$ cat config.mk
export PLATFORM = asap7
export DESIGN_NAME = mb_operand_prep
export DESIGN_NICKNAME = d
export VERILOG_FILES = /design/src/rtl/mb_mult_pkg.sv /design/src/rtl/lead_one_detector.sv /design/src/rtl/mb_operand_prep.sv
export SDC_FILE = /design/constraint.sdc
export NUM_CORES = 1
export LEC_CHECK = 0
export BUFFER_PORTS_ARGS = -buffer_cell BUFx2_ASAP7_75t_R
export CAP_MARGIN = 10
export CORE_MARGIN = 1
export CORE_UTILIZATION = 40
export CORNER = BC
export DETAILED_ROUTE_END_ITERATION = 10
export MAX_ROUTING_LAYER = M5
export PLACE_DENSITY = 0.58
export SLEW_MARGIN = 20
export SYNTH_ARGS = -nofsm -noshare
export SYNTH_HDL_FRONTEND = slang
export SYNTH_HIERARCHICAL = 1
export SYNTH_MINIMUM_KEEP_SIZE = 0
export SYNTH_SLANG_ARGS = --single-unit
$ cat constraint.sdc
# times in ps, capacitances in fF
create_clock -name clk -period 220 [get_ports clk]
set_clock_uncertainty 15 [all_clocks]
set_input_delay 44 -clock clk [delete_from_list [all_inputs] [get_ports clk]]
set_output_delay 44 -clock clk [all_outputs]
set_load 1 [all_outputs]
$ cat src/rtl/mb_mult_pkg.sv
`default_nettype none
// +--------------------------------------------------------------------------+
// | mb_mult_pkg : shared widths, mode encoding and helpers for the mb mult    |
// | Rev 1.0                                                                   |
// +--------------------------------------------------------------------------+
package mb_mult_pkg;

   localparam int WIDTH   = 8;
   localparam int SHIFT_W = $clog2(WIDTH);
   localparam int CHAR_W  = SHIFT_W + 1;

   // Same encoding drives the barrel shifter direction input.
   localparam logic MODE_NORM    = 1'b0;
   localparam logic MODE_EXTRACT = 1'b1;

   localparam logic [SHIFT_W-1:0] K_MAX = SHIFT_W'(WIDTH - 1);

   typedef struct packed {
      logic [WIDTH-1:0]   data_a;
      logic [WIDTH-1:0]   data_b;
      logic               mode;
      logic [SHIFT_W-1:0] k_a;
      logic [SHIFT_W-1:0] k_b;
      logic               zero_a;
      logic               zero_b;
   } stage1_t;

   typedef struct packed {
      logic [WIDTH-1:0]   data_a;
      logic [WIDTH-1:0]   data_b;
      logic [SHIFT_W-1:0] shift_a;
      logic [SHIFT_W-1:0] shift_b;
      logic               dir;
      logic [CHAR_W-1:0]  char_sum;
      logic               zero;
   } stage2_t;

   function automatic logic [SHIFT_W-1:0] shift_amount(
      input logic [SHIFT_W-1:0] k,
      input logic               zero,
      input logic               mode
   );
      logic [SHIFT_W-1:0] amt;
      if (zero) begin
         amt = '0;
      end else if (mode == MODE_EXTRACT) begin
         amt = k;
      end else begin
         amt = K_MAX - k;
      end
      return amt;
   endfunction

   function automatic logic [CHAR_W-1:0] char_sum(
      input logic [SHIFT_W-1:0] k_a,
      input logic [SHIFT_W-1:0] k_b,
      input logic               zero
   );
      logic [CHAR_W-1:0] sum;
      sum = zero ? '0 : (CHAR_W'(k_a) + CHAR_W'(k_b));
      return sum;
   endfunction

endpackage
`default_nettype wire

$ cat src/rtl/lead_one_detector.sv
`default_nettype none
// +--------------------------------------------------------------------------+
// | lead_one_detector : index of the most-significant set bit, plus zero flag |
// | Rev 1.0                                                                   |
// +--------------------------------------------------------------------------+
module lead_one_detector
   import mb_mult_pkg::*;
(
   input  logic [WIDTH-1:0]   i_operand,
   output logic [SHIFT_W-1:0] o_lead_idx,
   output logic               o_is_zero
);

   // Ascending scan so the highest set bit wins; zero operand reports index 0.
   always_comb begin
      o_lead_idx = '0;
      for (int i = 0; i < WIDTH; i++) begin
         if (i_operand[i]) begin
            o_lead_idx = SHIFT_W'(i);
         end
      end
   end

   assign o_is_zero = (i_operand == '0);

endmodule
`default_nettype wire

$ cat src/rtl/mb_operand_prep.sv
`default_nettype none
// +--------------------------------------------------------------------------+
// | mb_operand_prep : 2-stage operand prep (lead-one, shift ctl, char sum)    |
// | Rev 1.0                                                                   |
// +--------------------------------------------------------------------------+
module mb_operand_prep
   import mb_mult_pkg::*;
(
   input  logic               clk,
   input  logic               rst_n,
   input  logic               in_valid,
   output logic               in_ready,
   input  logic [WIDTH-1:0]   in_a,
   input  logic [WIDTH-1:0]   in_b,
   input  logic               in_mode,
   output logic               out_valid,
   input  logic               out_ready,
   output logic [WIDTH-1:0]   out_data_a,
   output logic [WIDTH-1:0]   out_data_b,
   output logic [SHIFT_W-1:0] out_shift_a,
   output logic [SHIFT_W-1:0] out_shift_b,
   output logic               out_dir,
   output logic [CHAR_W-1:0]  out_char_sum,
   output logic               out_zero
);

   logic               w_en;
   logic [SHIFT_W-1:0] w_k_a;
   logic [SHIFT_W-1:0] w_k_b;
   logic               w_zero_a;
   logic               w_zero_b;

   stage1_t            s1_d;
   stage1_t            s1_q;
   logic               s1_valid_d;
   logic               s1_valid_q;
   stage2_t            s2_d;
   stage2_t            s2_q;
   logic               s2_valid_d;
   logic               s2_valid_q;

   lead_one_detector u_lod_a (
      .i_operand  (in_a),
      .o_lead_idx (w_k_a),
      .o_is_zero  (w_zero_a)
   );

   lead_one_detector u_lod_b (
      .i_operand  (in_b),
      .o_lead_idx (w_k_b),
      .o_is_zero  (w_zero_b)
   );

   // Whole pipe advances together; a held output freezes both stages.
   assign w_en     = !s2_valid_q || out_ready;
   assign in_ready = w_en;

   always_comb begin
      s1_valid_d = s1_valid_q;
      s1_d       = s1_q;
      s2_valid_d = s2_valid_q;
      s2_d       = s2_q;
      if (w_en) begin
         s1_valid_d      = in_valid;
         s1_d.data_a     = in_a;
         s1_d.data_b     = in_b;
         s1_d.mode       = in_mode;
         s1_d.k_a        = w_k_a;
         s1_d.k_b        = w_k_b;
         s1_d.zero_a     = w_zero_a;
         s1_d.zero_b     = w_zero_b;

         s2_valid_d      = s1_valid_q;
         s2_d.data_a     = s1_q.data_a;
         s2_d.data_b     = s1_q.data_b;
         s2_d.shift_a    = shift_amount(s1_q.k_a, s1_q.zero_a, s1_q.mode);
         s2_d.shift_b    = shift_amount(s1_q.k_b, s1_q.zero_b, s1_q.mode);
         s2_d.dir        = s1_q.mode;
         s2_d.zero       = s1_q.zero_a || s1_q.zero_b;
         s2_d.char_sum   = char_sum(s1_q.k_a, s1_q.k_b, s1_q.zero_a || s1_q.zero_b);
      end
   end

   always_ff @(posedge clk) begin
      if (!rst_n) begin
         s1_valid_q <= 1'b0;
         s1_q       <= '0;
         s2_valid_q <= 1'b0;
         s2_q       <= '0;
      end else begin
         s1_valid_q <= s1_valid_d;
         s1_q       <= s1_d;
         s2_valid_q <= s2_valid_d;
         s2_q       <= s2_d;
      end
   end

   assign out_valid    = s2_valid_q;
   assign out_data_a   = s2_q.data_a;
   assign out_data_b   = s2_q.data_b;
   assign out_shift_a  = s2_q.shift_a;
   assign out_shift_b  = s2_q.shift_b;
   assign out_dir      = s2_q.dir;
   assign out_char_sum = s2_q.char_sum;
   assign out_zero     = s2_q.zero;

endmodule
`default_nettype wire

[After elaboration in Yosys (flattened, before gate mapping)]
Cells that the tools add are included.
Operators by class
  $add $sub $neg: 3
  mux-type cells: 19
  reductions and logical operators: 5
Operators by type and width (count)
  two-way mux 3 bit: 12
  zero test 8 bit: 2
  two-way mux 2 bit: 4
  subtractor 3 bit, first input constant: 2
  adder 3 x 3 -> 4 bit: 1
  two-way mux 4 bit: 1
  logical OR 1 bit: 2
  two-way mux 1 bit: 2
  zero test 1 bit: 1
Word-level totals
  register bits: 55
  input bits: 21
  word-level logic and storage cells: 43

[Logic depth before layout (Yosys ltp)]
Gate-level depths: netlist of the first run.
  depth in word-level cells: 7
  mapped depth: 6

[By module]
Netlist of the first run, hierarchy kept.
Modules (own cells, without submodules)
  mb_operand_prep: instances 1, cells an instance 240, area an instance 33.097 um^2
  lead_one_detector: instances 2, cells an instance 11, area an instance 0.977 um^2

[Worst setup path after synthesis of the first run]
Ideal clock, no wire load.
  kind: reg-to-reg
  start point: reg s1_q[2] (netlist bit)
  end point: reg s2_q, in the netlist out_char_sum[2]
  library setup time: 9.2 ps
  arrival time: 162.4 ps
  required time: 195.8 ps
  path slack: 33.3 ps
  cell stages (with the launch flop): 6
  buffers on the path: 0
  clock period less this slack: 186.7 ps
  cells stage by stage: DFFHQNx1 -> NOR2x1 -> FAx1 -> XOR2x2 -> XNOR2x2 -> AO32x1
On the way
  longest elaborated chain between the ends: 2
RTL lines
  start, declared: RTL line mb_operand_prep.sv:34  | stage1_t s1_q;
  start signal, assigned: RTL line mb_operand_prep.sv:87  | s1_q <= '0;
  start signal, assigned: RTL line mb_operand_prep.sv:92  | s1_q <= s1_d;
  adder 3 x 3 -> 4 bit: RTL line mb_mult_pkg.sv:60  | sum = zero ? '0 : (CHAR_W'(k_a) + CHAR_W'(k_b));
  two-way mux 4 bit: RTL line mb_mult_pkg.sv:60
  end signal, assigned: RTL line mb_operand_prep.sv:89  | s2_q <= '0;
  end signal, assigned: RTL line mb_operand_prep.sv:94  | s2_q <= s2_d;
  end, declared: RTL line mb_operand_prep.sv:38  | stage2_t s2_q;
Every way passes these cells.
A chain may end at the register's enable or synchronous reset.

[Final worst setup path of the first run]
  start point: reg s2_valid_q (netlist: out_valid)
  end point: out in_ready
On the way
  longest elaborated chain between the ends: 2
RTL lines
  start, declared: RTL line mb_operand_prep.sv:40  | logic s2_valid_q;
  start signal, assigned: RTL line mb_operand_prep.sv:93  | s2_valid_q <= s2_valid_d;
  zero test 1 bit: RTL line mb_operand_prep.sv:55  | assign w_en = !s2_valid_q || out_ready;
  logical OR 1 bit: RTL line mb_operand_prep.sv:55
  end, declared: RTL line mb_operand_prep.sv:12  | output logic in_ready,
Every way passes these cells.

==> impl_metrics.py, run 1 <==
metrics = {
    "placement": {
        "placer_congestion_estimate": 0.533,
        "dpl.hpwl_um": 420,
        "buffer_ports.inserted": 50,
        "preCtsSetupSlack_ps": 28.7,
        "place.detailed.instances": 365,
    },
    "min_path": {
        "worst_hold_check_path_type": "in2reg",
    },
    "clock_tree": {
        "cts_setup_buffers": 0,
        "clockRootBuffer": "BUFx2_ASAP7_75t_R",
        "htree_num_levels": 2,
        "clkSinkCount": 55,
        "clkTransAtPathRegs_ps": 33,
        "postCtsHoldBufs": 0,
        "worst_skew_pair.late_latency_ps": 43,
        "tritoncts.num_buffers": 5,
        "max-clock-path-buffers": 2,
        "cts_tree": "built",
    },
    "global_route": {
        "global_route.overflow_total": 0,
        "grt_first_pass_wirelength_um": 967,
        "grt_pass1_vias": 2229,
        "grt_start_max_net_pins": 62,
        "global_route.usage.total_pct": 7.62,
    },
    "detailed_routing": {
        "count_of_unresolved_drc_violations_after_routing": 0,
        "total_via_count_in_the_routed_design": 2273,
        "route.final.wire_length_um": 593,
        "total_length_of_routed_m4_wires_um": 41,
        "drt_iter0_drc": 126,
        "detailedRoute.firstPassIterationCount": 3,
        "drt-m2-wl_um": 250,
        "top_layer_used": "M5",
        "drt-vias-per-instance": 6.09,
        "routedWlPerCell_um": 1.59,
        "detailed_routed_wire_length_on_m3_um": 273,
        "route.antenna.remaining_nets": 0,
    },
    "worst_setup_path": {
        "setup.worst_path.end_class": "output port",
        "critPathMaxFanout": 14,
        "crit_chain": "NOR2x2 > INVx3 > BUFx2",
        "critical-path-slowest-cell": "DFFHQNx2_ASAP7_75t_R",
        "critical_path.top_delay_family": "flip-flops",
        "timing.critical_path.buf_inv": 2,
        "critical-path-max-stage-delay_ps": 53,
        "worst_ep_arrival_time_ps": 148,
        "timing.setup.critical_path_class": "reg2out",
        "critical_path.startpoint_type": "register",
        "critical_path_required_ps": 161,
    },
    "synthesis": {
        "synth_nets": 284,
        "post-synth-top-area-cell": "DFFHQNx1_ASAP7_75t_R",
        "post_synth_num_cell_types": 26,
        "synth.top_cells.by_area": "DFFHQNx1_ASAP7_75t_R 46%, OA211x2_ASAP7_75t_R 14%, NAND2x1_ASAP7_75t_R 10%",
        "synth.ff_latch_count": 55,
        "synth_cells": 262,
        "yosysTopAreaCellShare_pct": 45.8,
        "netlist_area_sq_um": 35.1,
        "synth_seq_area_share_pct": 45.8,
        "ys.warnings.count": 34,
        "syn_avg_cell_area_sq_um": 0.134,
    },
    "cells_and_area": {
        "antenna-diode-count": 0,
        "final_cell_mix": "56 x BUFx2_ASAP7_75t_R, 54 x DFFHQNx1_ASAP7_75t_R, 43 x OA211x2_ASAP7_75t_R, 42 x NAND2x1_ASAP7_75t_R, 36 x INVx1_ASAP7_75t_R",
        "commonest_non_fill_non_tap_cell_in_the_layout": "BUFx2_ASAP7_75t_R",
        "layout-drive-gt1-share_pct": 46.9,
        "final_cells": 373,
        "area_growth_pct": 14.9,
        "seq_area_sq_um": 16.1,
        "fill_cells": 466,
        "multiInputGateArea_sq_um": 15.6,
        "design.final.nets": 326,
    },
    "power": {
        "vdd.ir_drop.worst_mv": 4.10,
        "power_density_mw_per_mm2": 18700,
        "report.power.total_mw": 0.753,
        "cellLeakagePower_nw": 25.1,
    },
    "timing": {
        "worst_pin_slew_ps": 98.2,
        "max_slew_headroom_pct": 69.3,
        "finalHoldViolCount": 0,
        "fin_ws_ps": 12.8,
        "hold_ws_ps": 4.89,
        "setup-tns-final_ps": 0,
        "timing.final.setup_violations": 0,
        "unrepaired_setup_endpoints_after_global_routing": "false",
        "maxSlewViolCount": 0,
        "tcrit_tclk_final_pct": 94.2,
        "fmax_mhz": 4830,
        "finalCriticalPeriod_ps": 207,
    },
    "floorplan": {
        "core_sq_um": 85.3,
        "rows": 34,
        "initial_utilization_pct": 41.1,
        "floorplan.die_area_sq_um": 129,
        "die_height_um": 11.4,
        "io_pins": 51,
        "floorplan_die_width_um": 11.4,
    },
    "flow_run": {
        "cap_violations": 0,
    },
    "outcome": {
        "result_of_the_run": "completed",
    },
}
per-layer routing:
layer / vias up / track usage [%]
M7: - / -
M3: 85 / 11.2
M4: 31 / 2.46
M2: 1211 / 12.8
M5: 0 / 2.15
M1: 946 / -
M6: 0 / -
flip-flops by register name, indices dropped and copies added (netlist names):
signal and count:
s1_q 25, out_data_a 8, out_data_b 8, out_char_sum 4, out_shift_a 3, out_shift_b 3, out_dir 1, out_valid 1
out_zero 1, s1_valid_q 1
logic make-up after synthesis:
kind of cell	Yosys count	synth area share (%)
flip-flops	55	45.8
buffers and inverters	59	9.69
XOR/XNOR	9	4.12
AO/OA/AOI/OAI	62	20.2
AND/OR/NAND/NOR	75	19.3
adder cells (fa/ha/maj)	2	0.957
final timing paths:
check,start,endpoint,slack [ps],cells after the start
max,out_valid,in_ready,13,3
min reg2reg,s1_valid_q,out_valid,24,1
min,in_valid,s1_valid_q,5,2
max reg2reg,s1_q[2],out_char_sum[2],29,5
layout make-up:
cell class                      instances  area share [%]
Sequential cell                        55            39.8
Multi-Input combinational cell        148            38.8
Timing Repair Buffer                   55            10.4
Tap cell                               68            4.92
Inverter                               39            4.38
Clock buffer                            8            1.66
power breakdown:
part           switching, mW  internal [mW]
Sequential            0.0201          0.409
Combinational         0.0612         0.0869
Clock                  0.117         0.0587
Yosys cell counts:
cell type	count
DFFHQNx1_ASAP7_75t_R	55
OA211x2_ASAP7_75t_R	43
NAND2x1_ASAP7_75t_R	42
INVx1_ASAP7_75t_R	36
BUFx2_ASAP7_75t_R	15
OA21x2_ASAP7_75t_R	11
AND2x2_ASAP7_75t_R	7
XNOR2x2_ASAP7_75t_R	7
AND3x1_ASAP7_75t_R	6
OR3x1_ASAP7_75t_R	6
NOR2x1_ASAP7_75t_R	5
AOI21x1_ASAP7_75t_R	3
BUFx3_ASAP7_75t_R	3
INVx2_ASAP7_75t_R	3
AND4x1_ASAP7_75t_R	2
AO21x1_ASAP7_75t_R	2
AO221x1_ASAP7_75t_R	2
BUFx6f_ASAP7_75t_R	2
OR2x2_ASAP7_75t_R	2
OR4x2_ASAP7_75t_R	2
OR5x1_ASAP7_75t_R	2
XOR2x2_ASAP7_75t_R	2
AO32x1_ASAP7_75t_R	1
FAx1_ASAP7_75t_R	1
MAJx2_ASAP7_75t_R	1
NOR2x2_ASAP7_75t_R	1
repair_timing:
item	4_1_cts	5_1_grt
resized for setup	0	2
endpoints found under the setup margin	0	1
hold endpoints to repair	0	0
stage by stage:
| stage | instance area [sq um] | util, % |
|---|---|---|
| floorplan | 35.1 | - |
| global placement | 39.6 | 46.4 |
| detailed placement | 39.6 | 46.4 |
| CTS | 40.3 | 47.2 |
| global route | 40.3 | 47.2 |
| finish | 40.3 | 47.2 |
(Power assumes the default switching activity.)
==> run 2, diff against run 1 <==
Settings changed: HOLD_SLACK_MARGIN from default to 6.0.
==> run 2 against run 1 <==
- routed wire length is 0.17% higher
- critical path depth stayed put
- total power is 0.71% higher
- cell count is 3.8% higher
- critical endpoint unchanged
- highest routed layer unchanged
==> impl_metrics.py, run 2 (synthesized netlist as in run 1, its figures left out) <==
metrics = {
    "detailed_routing": {
        "total_via_count_in_the_routed_design": 2310,
        "drt-vias-per-instance": 5.97,
        "detailedRoute.firstPassIterationCount": 3,
        "routedWlPerCell_um": 1.53,
        "route.final.wire_length_um": 594,
        "total_length_of_routed_m4_wires_um": 38,
        "route.antenna.remaining_nets": 0,
        "count_of_unresolved_drc_violations_after_routing": 0,
        "detailed_routed_wire_length_on_m3_um": 275,
        "drt-m2-wl_um": 250,
        "drt_iter0_drc": 117,
    },
    "power": {
        "power_density_mw_per_mm2": 18400,
        "switching_share_pct": 26.3,
        "p_sw_mw": 0.199,
        "cellLeakagePower_nw": 25.7,
        "report.power.total_mw": 0.758,
        "vdd.ir_drop.worst_mv": 3.89,
        "intPower_mw": 0.559,
        "seq_power_share_pct": 56.6,
        "pwr-share-comb_pct": 20.2,
        "clock_power_share_pct": 23.1,
    },
    "global_route": {
        "grt_pass1_vias": 2278,
        "grt_first_pass_wirelength_um": 972,
        "grt_start_max_net_pins": 62,
        "global_route.overflow_total": 0,
        "global_route.usage.total_pct": 7.64,
    },
    "cells_and_area": {
        "antenna-diode-count": 0,
        "final_util_pct": 48.4,
        "largest_reg_flops": 25,
        "final_cell_mix": "70 x BUFx2_ASAP7_75t_R, 54 x DFFHQNx1_ASAP7_75t_R, 43 x OA211x2_ASAP7_75t_R, 42 x NAND2x1_ASAP7_75t_R, 36 x INVx1_ASAP7_75t_R",
        "layout-drive-gt1-share_pct": 49.2,
        "design.final.nets": 340,
        "registers.top_by_ff_count": "s1_q",
        "area_growth_pct": 17.8,
        "commonest_non_fill_non_tap_cell_in_the_layout": "BUFx2_ASAP7_75t_R",
    },
    "timing": {
        "timing.final.setup_violations": 0,
        "finalCriticalPeriod_ps": 207,
        "tcrit_tclk_final_pct": 94.1,
        "fin_ws_ps": 13.0,
        "setup-tns-final_ps": 0,
        "worst_pin_slew_ps": 92.4,
        "unrepaired_setup_endpoints_after_global_routing": "false",
        "fmax_mhz": 4830,
        "maxSlewViolCount": 0,
        "finalHoldViolCount": 0,
        "max_slew_headroom_pct": 71.1,
    },
    "worst_setup_path": {
        "critical_path_required_ps": 161,
        "worst_ep_arrival_time_ps": 148,
        "critical_path.top_delay_family": "flip-flops",
        "critical_path.startpoint_type": "register",
        "critPathMaxFanout": 14,
        "crit_chain": "NOR2x2 > INVx3 > BUFx2",
        "critical-path-slowest-cell": "DFFHQNx2_ASAP7_75t_R",
        "r2r-start": "s1_q[2]",
        "timing.critical_path.buf_inv": 2,
        "timing.setup.critical_path_class": "reg2out",
        "critical-path-max-stage-delay_ps": 53,
        "critical_path_launch_point": "out_valid",
        "setup.worst_path.end_class": "output port",
    },
    "clock_tree": {
        "cts_tree": "built",
        "htree_num_levels": 2,
        "clkSinkCount": 55,
        "cts_setup_buffers": 0,
        "max-clock-path-buffers": 2,
        "clkTransAtPathRegs_ps": 34,
        "tritoncts.num_buffers": 5,
        "clockRootBuffer": "BUFx2_ASAP7_75t_R",
        "worst_skew_pair.late_latency_ps": 43,
    },
    "floorplan": {
        "io_pins": 51,
        "core_sq_um": 85.3,
        "die_height_um": 11.4,
        "floorplan_die_width_um": 11.4,
        "initial_utilization_pct": 41.1,
        "floorplan.die_area_sq_um": 129,
        "rows": 34,
    },
    "min_path": {
        "worst_hold_check_path_type": "in2reg",
        "min_from": "in_a[3]",
    },
    "placement": {
        "buffer_ports.inserted": 50,
        "preCtsSetupSlack_ps": 28.7,
        "placer_congestion_estimate": 0.533,
        "dpl.hpwl_um": 420,
    },
    "flow_run": {
        "cap_violations": 0,
    },
    "outcome": {
        "result_of_the_run": "completed",
    },
}
==> run 2: path summary, 6_finish.rpt <==
kind                            depth (start not counted)               to  slack (ps)
worst max-delay path                                    3         in_ready          13
worst min-delay path                                    2         s1_q[20]           9
worst max register to register                          5  out_char_sum[2]          29
worst min register to register                          1        out_valid          24
==> run 2: area by class of cell <==
type	instances	area, sq um
fill	473	44.0
sequential	55	16.1
multi-input combinational	148	15.6
timing repair buffer	69	5.22
tap	68	1.98
inverter	39	1.76
clock buffer	8	0.671
==> run 2: repair_timing <==
action                     CTS  global route
gates resized for setup      0             2
setup endpoints to repair    0             1
hold buffers                 7             7
hold endpoints to repair     8             7
==> run 2: power groups by stage <==
stage	logic, mW	registers [mW]	clock network [mW]
3_3_place_gp	0.149	0.443	0
6_report	0.153	0.429	0.175
2_1_floorplan	0.115	0.439	0
5_1_grt	0.162	0.432	0.188
3_5_place_dp	0.149	0.443	0
4_1_cts	0.152	0.430	0.179
==> run 2: metrics by stage <==
stage	instances	hold WS, ps	instance area (sq um)
after global placement	365	22.6	39.6
final	387	8.65	41.3
after detailed placement	365	22.7	39.6
after global routing	387	6.20	41.3
after CTS	380	6.21	40.8
after floorplan	262	21.7	35.1
==> run 2: layer usage <==
layer	share of wire, %	global-route usage [%]	vias up
M7	0	-	-
M6	0	-	0
M5	4.9	2.15	0
M4	6.4	2.36	31
M3	46	11.3	86
M2	42	13.0	1219
M1	-	-	974
